File: config.mk
export PLATFORM = ihp-sg13g2
export DESIGN_NAME = vov_frame_collector
export DESIGN_NICKNAME = d
export VERILOG_FILES = /design/src/rtl/vov_frame_collector.sv
export SDC_FILE = /design/constraint.sdc
export NUM_CORES = 1
export LEC_CHECK = 0
export BUFFER_PORTS_ARGS = -buffer_cell sg13g2_buf_2
export CAP_MARGIN = 20
export CORE_AREA = 18 18 210 118
export CTS_CLUSTER_DIAMETER = 120
export CTS_CLUSTER_SIZE = 7
export DETAILED_ROUTE_END_ITERATION = 8
export DIE_AREA = 0 0 228 136
export PLACE_DENSITY = 0.89
export SYNTH_ARGS = -nofsm -noshare
export SYNTH_HDL_FRONTEND = slang
export SYNTH_SLANG_ARGS = --single-unit
File: constraint.sdc
create_clock -name clk -period 1.29 [get_ports clk]
set_input_delay 0.129 -clock clk [delete_from_list [all_inputs] [get_ports clk]]
set_output_delay 0.129 -clock clk [all_outputs]
set_load 0.02 [all_outputs]
File: src/rtl/vov_frame_collector.sv
// Packs N consecutive K-bit vote-vector words into frames with a popcount and
// queues them in a show-ahead FIFO drained over a valid/ready handshake.
module vov_frame_collector #(
    parameter int unsigned K     = 4,
    parameter int unsigned N     = 4,
    parameter int unsigned DEPTH = 4
) (
    input  logic                       clk,
    input  logic                       rst_n,
    input  logic [K-1:0]               vov_in,
    input  logic                       vov_vld,
    input  logic                       flush,
    output logic [N*K-1:0]             frm_data,
    output logic [$clog2(N*K+1)-1:0]   frm_ones,
    output logic                       frm_valid,
    input  logic                       frm_ready,
    output logic [$clog2(DEPTH+1)-1:0] fill_level,
    output logic                       ovf,
    input  logic                       clr_ovf
);

    localparam int unsigned FW = N * K;
    localparam int unsigned OW = $clog2(N * K + 1);
    localparam int unsigned CW = $clog2(N);
    localparam int unsigned PW = $clog2(DEPTH);
    localparam int unsigned LW = $clog2(DEPTH + 1);
    localparam logic [CW-1:0] CNT_LAST = CW'(N - 1);
    localparam logic [LW-1:0] LVL_FULL = LW'(DEPTH);

    logic [CW-1:0] cnt;
    logic [FW-1:0] asm_data;
    logic [OW-1:0] asm_ones;
    logic [OW-1:0] word_ones;
    logic [FW-1:0] frame_next;
    logic [OW-1:0] ones_next;

    logic [FW-1:0] mem_data [DEPTH];
    logic [OW-1:0] mem_ones [DEPTH];
    logic [PW-1:0] wr_ptr;
    logic [PW-1:0] rd_ptr;

    logic complete;
    logic pop;
    logic push_ok;
    logic ovf_set;

    always_comb begin
        word_ones = '0;
        for (int unsigned i = 0; i < K; i++) begin
            word_ones = word_ones + OW'(vov_in[i]);
        end
    end

    // Slots above cnt are always zero, so merging the incoming word is enough.
    always_comb begin
        frame_next = asm_data;
        frame_next[cnt*K +: K] = vov_in;
        ones_next = asm_ones + word_ones;
    end

    // A word arriving with flush restarts assembly, so it can never complete a frame.
    assign complete  = vov_vld && !flush && (cnt == CNT_LAST);
    assign frm_valid = (fill_level != '0);
    assign pop       = frm_valid && frm_ready;
    assign push_ok   = complete && ((fill_level < LVL_FULL) || pop);
    assign ovf_set   = complete && !push_ok;

    assign frm_data = frm_valid ? mem_data[rd_ptr] : '0;
    assign frm_ones = frm_valid ? mem_ones[rd_ptr] : '0;

    always_ff @(posedge clk or negedge rst_n) begin
        if (!rst_n) begin
            cnt      <= '0;
            asm_data <= '0;
            asm_ones <= '0;
        end else if (flush) begin
            if (vov_vld) begin
                cnt      <= CW'(1);
                asm_data <= FW'(vov_in);
                asm_ones <= word_ones;
            end else begin
                cnt      <= '0;
                asm_data <= '0;
                asm_ones <= '0;
            end
        end else if (vov_vld) begin
            if (cnt == CNT_LAST) begin
                cnt      <= '0;
                asm_data <= '0;
                asm_ones <= '0;
            end else begin
                cnt      <= cnt + CW'(1);
                asm_data <= frame_next;
                asm_ones <= ones_next;
            end
        end
    end

    always_ff @(posedge clk) begin
        if (push_ok) begin
            mem_data[wr_ptr] <= frame_next;
            mem_ones[wr_ptr] <= ones_next;
        end
    end

    always_ff @(posedge clk or negedge rst_n) begin
        if (!rst_n) begin
            wr_ptr     <= '0;
            rd_ptr     <= '0;
            fill_level <= '0;
            ovf        <= 1'b0;
        end else begin
            if (push_ok) wr_ptr <= wr_ptr + PW'(1);
            if (pop)     rd_ptr <= rd_ptr + PW'(1);
            case ({push_ok, pop})
                2'b10:   fill_level <= fill_level + LW'(1);
                2'b01:   fill_level <= fill_level - LW'(1);
                default: fill_level <= fill_level;
            endcase
            if (ovf_set)      ovf <= 1'b1;
            else if (clr_ovf) ovf <= 1'b0;
        end
    end

endmodule

==> results of run 1 <==
[power breakdown]
group	switching, uW	internal (uW)
clock network	1480	3700
registers	385	6080
logic	1060	1430
[cells in the mapped netlist (5+ instances only)]
cell        n  share of area
mux2_1     16          0.026
mux4_1     21          0.072
nand3_1     6         0.0049
buf_4       5         0.0065
xor2_1      5         0.0065
dfrbpq_1  115           0.51
buf_16      5          0.020
buf_8      21          0.045
nor2_1     87          0.057
inv_1      13         0.0064
nand2b_1   12         0.0098
nor2b_1    12         0.0098
buf_1      17          0.011
xnor2_1     9          0.012
a21oi_2    21          0.027
o21ai_1    16          0.013
a21oi_1    89          0.073
and2_1     39          0.032
a22oi_1     6         0.0059
nand2_1    21          0.014
nand4_1    10         0.0098
[layout by cell type (no fill, tap or decap), types with 2 or more instances in the layout]
cell type,count
nand3_1,6
a22oi_1,6
dfrbpq_2,3
nand2_1,21
buf_2,47
nand2b_1,12
buf_4,5
nor2_2,4
buf_8,53
a221oi_1,3
and2_1,35
nand3b_1,2
xor2_1,5
nor2_1,87
dfrbpq_1,112
buf_1,55
o21ai_1,16
nor2b_1,12
buf_16,16
mux2_1,16
and2_2,4
inv_1,26
nor3_1,4
nand4_1,10
and3_1,3
a21o_1,2
a21oi_1,88
a21oi_2,22
xnor2_1,9
tiehi,84
mux4_1,21
[state kept, by name, summed over array words and instances, names as in the netlist]
register    cells
fill_level      3
wr_ptr          2
ovf             1
mem_ones       20
rd_ptr          2
cnt             2
asm_ones        5
mem_data       64
asm_data       16
[final timing paths]
| kind | from | to | slack [ns] | cells after the start |
|---|---|---|---|---|
| max in group asynchronous | rst_n | wr_ptr[1] | 0.97 | 2 |
| worst min-delay path | rst_n | asm_ones[2] | 0.01 | 1 |
| min in group clk | frm_ready | rd_ptr[0] | 0.02 | 3 |
| worst max register to register | cnt[1] | mem_data[1][5] | 0.10 | 8 |
| worst min register to register | asm_data[13] | asm_data[13] | 0.28 | 1 |
| worst max-delay path | rd_ptr[0] | frm_ones[4] | 0.004 | 4 |
[layout make-up]
type,count,share of cell area
clock inverters,13,0.00515
flip-flops and latches,115,0.410
tie cells,84,0.0444
inverters,13,0.00515
repair buffers,128,0.101
multi-input cells,395,0.325
clock buffers,49,0.109
[repair_timing]
action                                  in CTS  in global routing
endpoints found under the setup margin      22                 35
hold endpoints to repair                     1                  0
pin swaps                                    4                  3
setup buffers                                7                  2
hold buffers                                 1                  0
gates resized for setup                     11                  9
[cells by family after synthesis]
group / Yosys count
compound gates: 137
flops: 115
mux: 37
buf+inv: 65
xor+xnor: 14
other cells: 1
simple gates: 207
[worst reg2reg max path, stage by stage (launching register included)]
cell and delay, ns:
dfrbpq_1 0.17, nand3_1 0.09, buf_4 0.10, nor3_2 0.16, and2_2 0.18, buf_8 0.10, buf_1 0.13, nor2_1 0.06
a21oi_1 0.08
[through the flow]
| stage | hold slack [ns] | util | cell area (um2) | power (uW) |
|---|---|---|---|---|
| final | 0.0109 | 0.730 | 13700 | 14100 |
| after global routing | 0.0110 | 0.730 | 13700 | 14600 |
| after CTS | 0.00239 | 0.725 | 13600 | 14000 |
| after detailed placement | 0.264 | 0.633 | 11900 | 8790 |
| after global placement | 0.264 | 0.633 | 11900 | 8650 |
| after floorplan | 0.226 | - | 11700 | 8190 |
[metal layers]
layer | share of wire | vias up | track usage
Metal3 | 0.45 | 116 | 0.154
Metal5 | 0 | - | 0
Metal1 | - | 2437 | -
Metal2 | 0.53 | 2188 | 0.241
Metal4 | 0.025 | 0 | 0.00103
==> qor.csv, run 1 <==
metric,value,unit
die-area,31000,um2
critPathKind,reg2out,
drv_fanout,1,
clk_pin_slew,0.02,ns
hold_viol,0,
metal3_length,9630,um
setup_viol,0,
multiInputGateArea,4460,um2
clkLatencyLatePin,0.37,ns
metal4_length,532,um
grt_pass1_wl,34200,um
antenna_found_initial,0,
rows,26,
wire_per_inst,26.8,um
track_usage,0.0963,
n_fill_cell,770,
netlist_area,11100,um2
synthCells,576,
cts_buffers,49,
wl_metal2,11200,um
start_kind,flip-flop,
layout-drive-gt1-share,0.198,
ctsHtreeMaxLevel,5,
cts_sinks,115,
synthMuxAreaShare,0.0981,
routabilityCongestion,0.485,
clk_path_buf_depth,3,
synth_xor_area_frac,0.0183,
synth_compound_area_frac,0.125,
vias,4741,
rsz0062_at_grt,yes,
max_stage_delay,0.24,ns
finalCritPeriodShare,0.997,
yosys_most_used_dff,dfrbpq_1,
initial_utilization,0.590,
antenna_cells,0,
drt_pre_antenna_iters,5,
post-place-cells,725,
slew_violations,0,
cp.arrival,1.16,ns
fin_crit,1.29,ns
ys_warn_count,1,
ys_ff_latch,115,
yosys.area_share.simple,0.159,
cts_tree,done,
root_buffer,buf_8,
fin_cells,797,
drt-total-wl,21400,um
end_kind,primary output,
fmaxAchievable,778,MHz
cp.required,1.16,ns
fin_setup_tns,0,ns
hpwlAfterDp,15300,um
fp.dieW,228,um
grt_pass1_vias,5035,
worst_slew_pin_slew,0.281,ns
overflow,0,
seqCellArea,5640,um2
crit_buf_inv,2,
worstPathMaxFanout,7,
synth_comb_area_leader,simple AND/OR/NAND/NOR gates,
area_growth,23.7,%
status,finished with violations,
num-nets-final,796,
tap_cells,0,
clock_skew,0.00898,ns
io_pins,36,
synth_area_per_cell,19.3,um2
grt_max_degree,17,
antenna_left,0,
vias_per_cell,5.95,
dr.first_iter.drc_count,288,
leakage,0.438,uW
hp-class,in2async,
cap_violations,0,
drc,0,
pre_cts_ws,-0.00986,ns
vdd_ir_drop_max,9.62,mV
ys_seq_area_frac,0.507,
power.density,1030,nW/um2
cpLargestDelayFamily,flip-flops,
cpMaxStageDelayCell,dfrbpq_2,
cp_cell_sequence,buf_8 > mux4_1 > and2_1 > buf_2,
layout_setup_ws,0.00419,ns
synth_cell_types,35,
violations,fanout limit,
die_h,136,um
slew_headroom,0.888,
core,18800,um2
io_buffers,35,
Power figures use the tool's default switching activity.
==> inputs of run 2 (changes only) <==
==> config.mk (replaced) <==
export PLATFORM = ihp-sg13g2
export DESIGN_NAME = vov_frame_collector
export DESIGN_NICKNAME = d
export VERILOG_FILES = /design/src/rtl/vov_frame_collector.sv
export SDC_FILE = /design/constraint.sdc
export NUM_CORES = 1
export LEC_CHECK = 0
export ABC_AREA = 1
export BUFFER_PORTS_ARGS = -buffer_cell sg13g2_buf_2
export CAP_MARGIN = 20
export CORE_AREA = 18 18 204 115
export CTS_CLUSTER_DIAMETER = 120
export CTS_CLUSTER_SIZE = 7
export DETAILED_ROUTE_END_ITERATION = 8
export DIE_AREA = 0 0 222 133
export PLACE_DENSITY = 0.88
export SETUP_SLACK_MARGIN = 0.02
export SYNTH_ARGS = -nofsm -noshare
export SYNTH_HDL_FRONTEND = slang
export SYNTH_SLANG_ARGS = --single-unit
==> qor.csv, run 2 <==
metric,value,unit,change
initial_utilization,0.583,,-0.00716
cpLargestDelayFamily,simple AND/OR/NAND/NOR gates,,
vias_per_cell,6.08,,+2.2%
cpMaxStageDelayCell,dfrbpq_2,,
setup_viol,49,,+49
grt_pass1_vias,5061,,+0.52%
drt_pre_antenna_iters,4,,-1
end_kind,flip-flop,,
pre_cts_ws,-0.170,ns,-0.161 ns
p_switching,4410,uW,+51%
cap_violations,0,,unchanged
vias,5445,,+15%
cp.required,1.54,ns,+0.38 ns
power.density,1110,nW/um2,+8.4%
drv_fanout,1,,unchanged
num-nets-final,895,,+12%
power,16400,uW,+16%
cp_cell_sequence,nand2_2 > nor2_2 > nand2_2 > a21oi_2 > buf_1 > inv_2 > nor3_2 > buf_8 > buf_8 > nand3_1 > nand2_1,,
rsz0062_at_grt,yes,,
grt_pass1_wl,34100,um,-0.40%
worst_slew_pin_slew,0.395,ns,+0.114 ns
r2r_cells,11,,+3
regToRegSetupSlack,-0.09,ns,-0.19 ns
ys_ff_latch,115,,unchanged
hp-class,in2async,,
layout_setup_ws,-0.0894,ns,-0.0936 ns
antenna_cells,0,,unchanged
grt_max_degree,17,,unchanged
synth_area_per_cell,16.3,um2,-16%
routabilityCongestion,0.464,,-4.3%
n_fill_cell,553,,-28%
die-area,29500,um2,-4.8%
slew_headroom,0.843,,-0.0453
crit_buf_inv,4,,+2
switching_share,0.268,,+0.0616
slew_violations,0,,unchanged
yosys_most_used_dff,dfrbpq_1,,
clk_pin_slew,0.02,ns,about the same
clock_skew,0.0103,ns,+0.00129 ns
io_pins,36,,unchanged
reg2reg_to,mem_ones[2][4],,
fin_hold_ws,0.0230,ns,+0.0121 ns
worst-path-stages,11,,+7
synth.most_common_cell,dfrbpq_1,,
most-common-layout-cells,"109 x dfrbpq_1, 100 x o21ai_1, 85 x inv_1, 84 x tiehi, 69 x nand2_1",,
violations,"fanout limit, setup timing",,
largest_register_ffs,64,,unchanged
vdd_ir_drop_max,23.0,mV,+140%
area_growth,43.8,%,
clkPwrFrac,0.315,,-0.051
utilization,0.839,,+0.109
ys_warn_count,1,,unchanged
overflow,0,,unchanged
fmaxAchievable,725,MHz,-6.8%
antenna_found_initial,0,,unchanged
dpl-instance-area,11600,um2,-2.7%
layout-drive-gt1-share,0.260,,+0.0618
internal_power,12000,uW,+7.2%
dr.first_iter.drc_count,401,,+39%
die_h,133,um,-2.2%
cts_sinks,115,,unchanged
critPathKind,reg2reg,,
start_kind,flip-flop,,
finalCritPeriodShare,1.07,,+0.0726
cts_tree,done,,
drt-total-wl,24700,um,+15%
track_usage,0.0997,,+0.00342
clk_path_buf_depth,3,,unchanged
root_buffer,buf_8,,
antenna_left,0,,unchanged
final_common_cell,dfrbpq_1,,
core,17600,um2,-6.7%
worstPathMaxFanout,5,,-2
synth.largest_area_cell,dfrbpq_1,,
power_frac_comb,0.300,,+0.124
sequentialPowerShare,0.385,,-0.073
ys_top_cells_by_area,"dfrbpq_1 55%, o21ai_1 8.9%, a21oi_1 7.3%",,
ctsHtreeMaxLevel,5,,unchanged
hpwlAfterDp,15600,um,+2.0%
synth_cell_types,25,,-29%
clkLatencyLatePin,0.37,ns,about the same
wire_per_inst,27.6,um,+2.7%
netlist_area,10200,um2,-7.9%
ys_seq_area_frac,0.550,,+0.0433
drc,0,,unchanged
ys_top_cells_by_count,"115 x dfrbpq_1, 100 x o21ai_1, 84 x nand2_1",,
tap_cells,0,,unchanged
final_cell_area,14700,um2,+7.2%
synthCells,629,,+9.2%
leakage,0.338,uW,-23%
cp.arrival,1.63,ns,+0.47 ns
rows,25,,-3.8%
max_stage_delay,0.20,ns,-0.04 ns
synth_top_area_frac,0.550,,+0.0433
cp-startpoint,cnt[1],,
largest-register,mem_data,,
io_buffers,35,,unchanged
timing.rr.start,cnt[1],,
largest_registers,"mem_data: 64 flops, mem_ones: 20 flops, asm_data: 16 flops",,
status,finished with violations,,
fp.dieW,222,um,-2.6%
fin_crit,1.38,ns,+0.0936 ns
endpoint,mem_ones[2][4],,
hold_viol,0,,unchanged
cts_buffers,49,,unchanged
## run 2: cell types whose count changed after synthesis, moves of 12 or more
cell	before	now
o21ai_1	16	100
inv_1	13	76
nand2_1	21	84
nor2_1	87	26
and2_1	39	3
mux4_1	21	0
a21oi_2	21	1
buf_8	21	2
mux2_1	16	32
nand3_1	6	19
nor2b_1	12	0
## run 2: area by class of cell
type / count / area (um2) / area share
Sequential cell: 115 / 5640 / 0.383
Clock buffer: 49 / 1500 / 0.102
Tie cell: 84 / 610 / 0.0414
Clock inverter: 13 / 70.8 / 0.00481
Multi-Input combinational cell: 398 / 4100 / 0.279
Inverter: 78 / 454 / 0.0308
Timing Repair Buffer: 159 / 2340 / 0.159
## run 2: logic make-up after synthesis
| logic type | count (synthesis) | share of synthesized area |
|---|---|---|
| AO/OA/AOI/OAI | 193 | 0.174 |
| XOR/XNOR | 11 | 0.0156 |
| buffers and inverters | 115 | 0.0773 |
| flip-flops | 115 | 0.550 |
| multiplexers | 32 | 0.0567 |
| other | 1 | 0.000709 |
| AND/OR/NAND/NOR | 162 | 0.126 |
## run 2: power groups by stage
stage	logic, uW	registers, uW	clock network (uW)
after detailed placement	3310	6280	0
after floorplan	2060	6200	0
after global routing	5280	6380	5390
after CTS	3880	6270	5160
final	4920	6320	5180
after global placement	3170	6250	0
## run 2: timing repair
item,CTS,global route
gates resized for setup,75,102
gates cloned,0,0
setup buffers,12,29
hold endpoints to repair,2,0
pin swaps,9,35
hold buffers,3,0
endpoints found under the setup margin,72,101
## run 2: worst min path at each step
stage	startpoint	slack (ns)	cells past startpoint	to
finish	rst_n	0.02	1	asm_ones[3]
detailed placement	asm_data[15]	0.27	2	asm_data[15]
global route	rst_n	0.009	1	asm_ones[1]
floorplan	rst_n	0.23	0	asm_data[0]
CTS	vov_in[2]	0.005	3	asm_data[2]
global placement	asm_data[14]	0.26	2	asm_data[14]
## run 2: layer usage
layer,part of all wire,routed length (um),GRT usage
Metal2,0.52,12900,0.248
Metal4,0.058,1440,0.00105
Metal5,0.00097,24,0
Metal3,0.42,10300,0.160
## run 2: per-stage QoR
step / cells / TNS (ns)
floorplan: 712 / 0
global placement: 792 / 0
detailed placement: 792 / -4.01
CTS: 869 / -0.00595
global route: 896 / -7.18
finish: 896 / -1.84
==> inputs of run 3 (changes only) <==
--- a/config.mk
+++ b/config.mk
@@ -14,6 +14,7 @@
 export DETAILED_ROUTE_END_ITERATION = 8
 export DIE_AREA = 0 0 222 133
 export PLACE_DENSITY = 0.88
+export RECOVER_POWER = 25
 export SETUP_SLACK_MARGIN = 0.02
 export SYNTH_ARGS = -nofsm -noshare
 export SYNTH_HDL_FRONTEND = slang
==> qor.csv, run 3 (synthesized netlist as in run 2, its figures left out) <==
metric,value,unit,change
end_kind,flip-flop,,
io_pins,36,,unchanged
metal3_length,10300,um,unchanged
cts_tree,done,,
core,17600,um2,unchanged
hpwlAfterDp,15600,um,unchanged
fp.dieW,222,um,unchanged
power.density,1110,nW/um2,about the same
internal_power,12000,uW,about the same
clk_pin_slew,0.02,ns,about the same
final_cell_area,14700,um2,about the same
switching_share,0.268,,about the same
routabilityCongestion,0.464,,unchanged
clkPwrFrac,0.315,,about the same
drc,0,,unchanged
violations,"fanout limit, setup timing",,
power,16400,uW,about the same
regToRegSetupSlack,-0.09,ns,about the same
antenna_cells,0,,unchanged
largest_register_ffs,64,,unchanged
fmaxAchievable,725,MHz,about the same
n_fill_cell,554,,+0.18%
grt_pass1_wl,34100,um,unchanged
drt-total-wl,24700,um,about the same
slew_headroom,0.843,,unchanged
grt_pass1_vias,5061,,unchanged
grt_max_degree,17,,unchanged
rows,25,,unchanged
critPathKind,reg2reg,,
vias_per_cell,6.07,,about the same
cpMaxStageDelayCell,dfrbpq_2,,
die-area,29500,um2,unchanged
clk_path_buf_depth,3,,unchanged
leakage,0.338,uW,about the same
rsz0062_at_grt,yes,,
timing.rr.start,cnt[1],,
dpl-instance-area,11600,um2,unchanged
cts_buffers,49,,unchanged
worst_slew_pin_slew,0.395,ns,unchanged
clock_skew,0.0103,ns,+0.0000382 ns
cp.required,1.54,ns,about the same
cp.arrival,1.62,ns,about the same
largest_registers,"mem_data: 64 flops, mem_ones: 20 flops, asm_data: 16 flops",,
metal4_length,1470,um,+1.9%
cts_sinks,115,,unchanged
track_usage,0.0997,,unchanged
largest-register,mem_data,,
layout-drive-gt1-share,0.259,,-0.00112
antenna_left,0,,unchanged
num-nets-final,895,,unchanged
dr.first_iter.drc_count,401,,unchanged
overflow,0,,unchanged
cpLargestDelayFamily,simple AND/OR/NAND/NOR gates,,
slew_violations,0,,unchanged
final_common_cell,dfrbpq_1,,
most-common-layout-cells,"109 x dfrbpq_1, 100 x o21ai_1, 85 x inv_1, 84 x tiehi, 69 x nand2_1",,
root_buffer,buf_8,,
ctsHtreeMaxLevel,5,,unchanged
p_switching,4410,uW,about the same
drv_fanout,1,,unchanged
fin_setup_tns,-1.82,ns,+0.0218 ns
routed.top_layer,Metal5,,
drt_pre_antenna_iters,4,,unchanged
finalCritPeriodShare,1.07,,about the same
clkLatencyLatePin,0.37,ns,about the same
antenna_found_initial,0,,unchanged
worstPathMaxFanout,5,,unchanged
sequentialPowerShare,0.385,,about the same
layout_setup_ws,-0.0888,ns,+0.000641 ns
tap_cells,0,,unchanged
start_kind,flip-flop,,
cp_cell_sequence,nand2_2 > nor2_2 > nand2_2 > a21oi_2 > buf_1 > inv_2 > nor3_2 > buf_8 > buf_8 > nand3_1 > nand2_1,,
max_stage_delay,0.20,ns,about the same
fin_hold_ws,0.0288,ns,+0.00576 ns
setup_viol,49,,unchanged
hold_viol,0,,unchanged
cp-startpoint,cnt[1],,
area_growth,43.8,%,about the same
status,finished with violations,,
vdd_ir_drop_max,23.0,mV,about the same
wl_metal2,12900,um,-0.19%
power_frac_comb,0.300,,about the same
hp-start,vov_in[2],,
hp-class,in2reg,,
io_buffers,35,,unchanged
die_h,133,um,unchanged
cap_violations,0,,unchanged
crit_buf_inv,4,,unchanged
vias,5441,,-0.073%
wire_per_inst,27.6,um,about the same
fin_crit,1.38,ns,-0.000641 ns
initial_utilization,0.583,,unchanged
==> run 3: cell count changes in the layout (fill, tap and decap cells not counted) <==
| cell | delta |
|---|---|
| buf_2 | -1 |
| buf_1 | +1 |
==> run 3: final cells by class <==
cell class,count,area (um2),area share
Timing Repair Buffer,159,2340,0.159
Sequential cell,115,5640,0.383
Tie cell,84,610,0.0414
Clock inverter,13,70.8,0.00481
Clock buffer,49,1500,0.102
Multi-Input combinational cell,398,4100,0.279
Inverter,78,454,0.0308
==> run 3: worst min-delay path: stages <==
cell and delay, ns:
buf_2 0.09, a21oi_1 0.09, a22oi_1 0.05
==> run 3: metrics by stage <==
stage | worst slack [ns] | instances | util
after floorplan | 0.00127 | 712 | -
after global placement | 0.00247 | 792 | 0.660
after detailed placement | -0.170 | 792 | 0.660
after CTS | -0.00544 | 869 | 0.779
after global routing | -0.174 | 896 | 0.839
final | -0.0888 | 896 | 0.839
==> run 3: power groups by stage <==
stage               clock [uW]  combinational (uW)  sequential [uW]
finish                    5180                4920             6320
global route              5390                5280             6380
CTS                       5160                3880             6270
detailed placement           0                3310             6280
global placement             0                3170             6250
floorplan                    0                2060             6200
==> run 3: timing repair <==
| item | 4_1_cts | 5_1_grt |
|---|---|---|
| setup buffers | 12 | 29 |
| pin swaps | 9 | 35 |
| setup endpoints to repair | 72 | 101 |
| hold buffers | 3 | 0 |
| hold endpoints to repair | 2 | 0 |
| gates resized for setup | 75 | 102 |
| cloned | 0 | 0 |
==> run 3: worst paths after layout <==
kind                                       end  cells past startpoint
worst max-delay path            mem_ones[2][4]                     11
worst min-delay path               asm_data[2]                      3
worst max register to register  mem_ones[2][4]                     11
worst min register to register    asm_data[13]                      2
max in group asynchronous            rd_ptr[0]                      2
min in group asynchronous          asm_ones[3]                      1
==> run 3: layer usage <==
metal / vias to the layer above / GRT usage
Metal5: - / 0
Metal4: 2 / 0.00105
Metal3: 267 / 0.160
Metal2: 2556 / 0.248
Metal1: 2616 / -
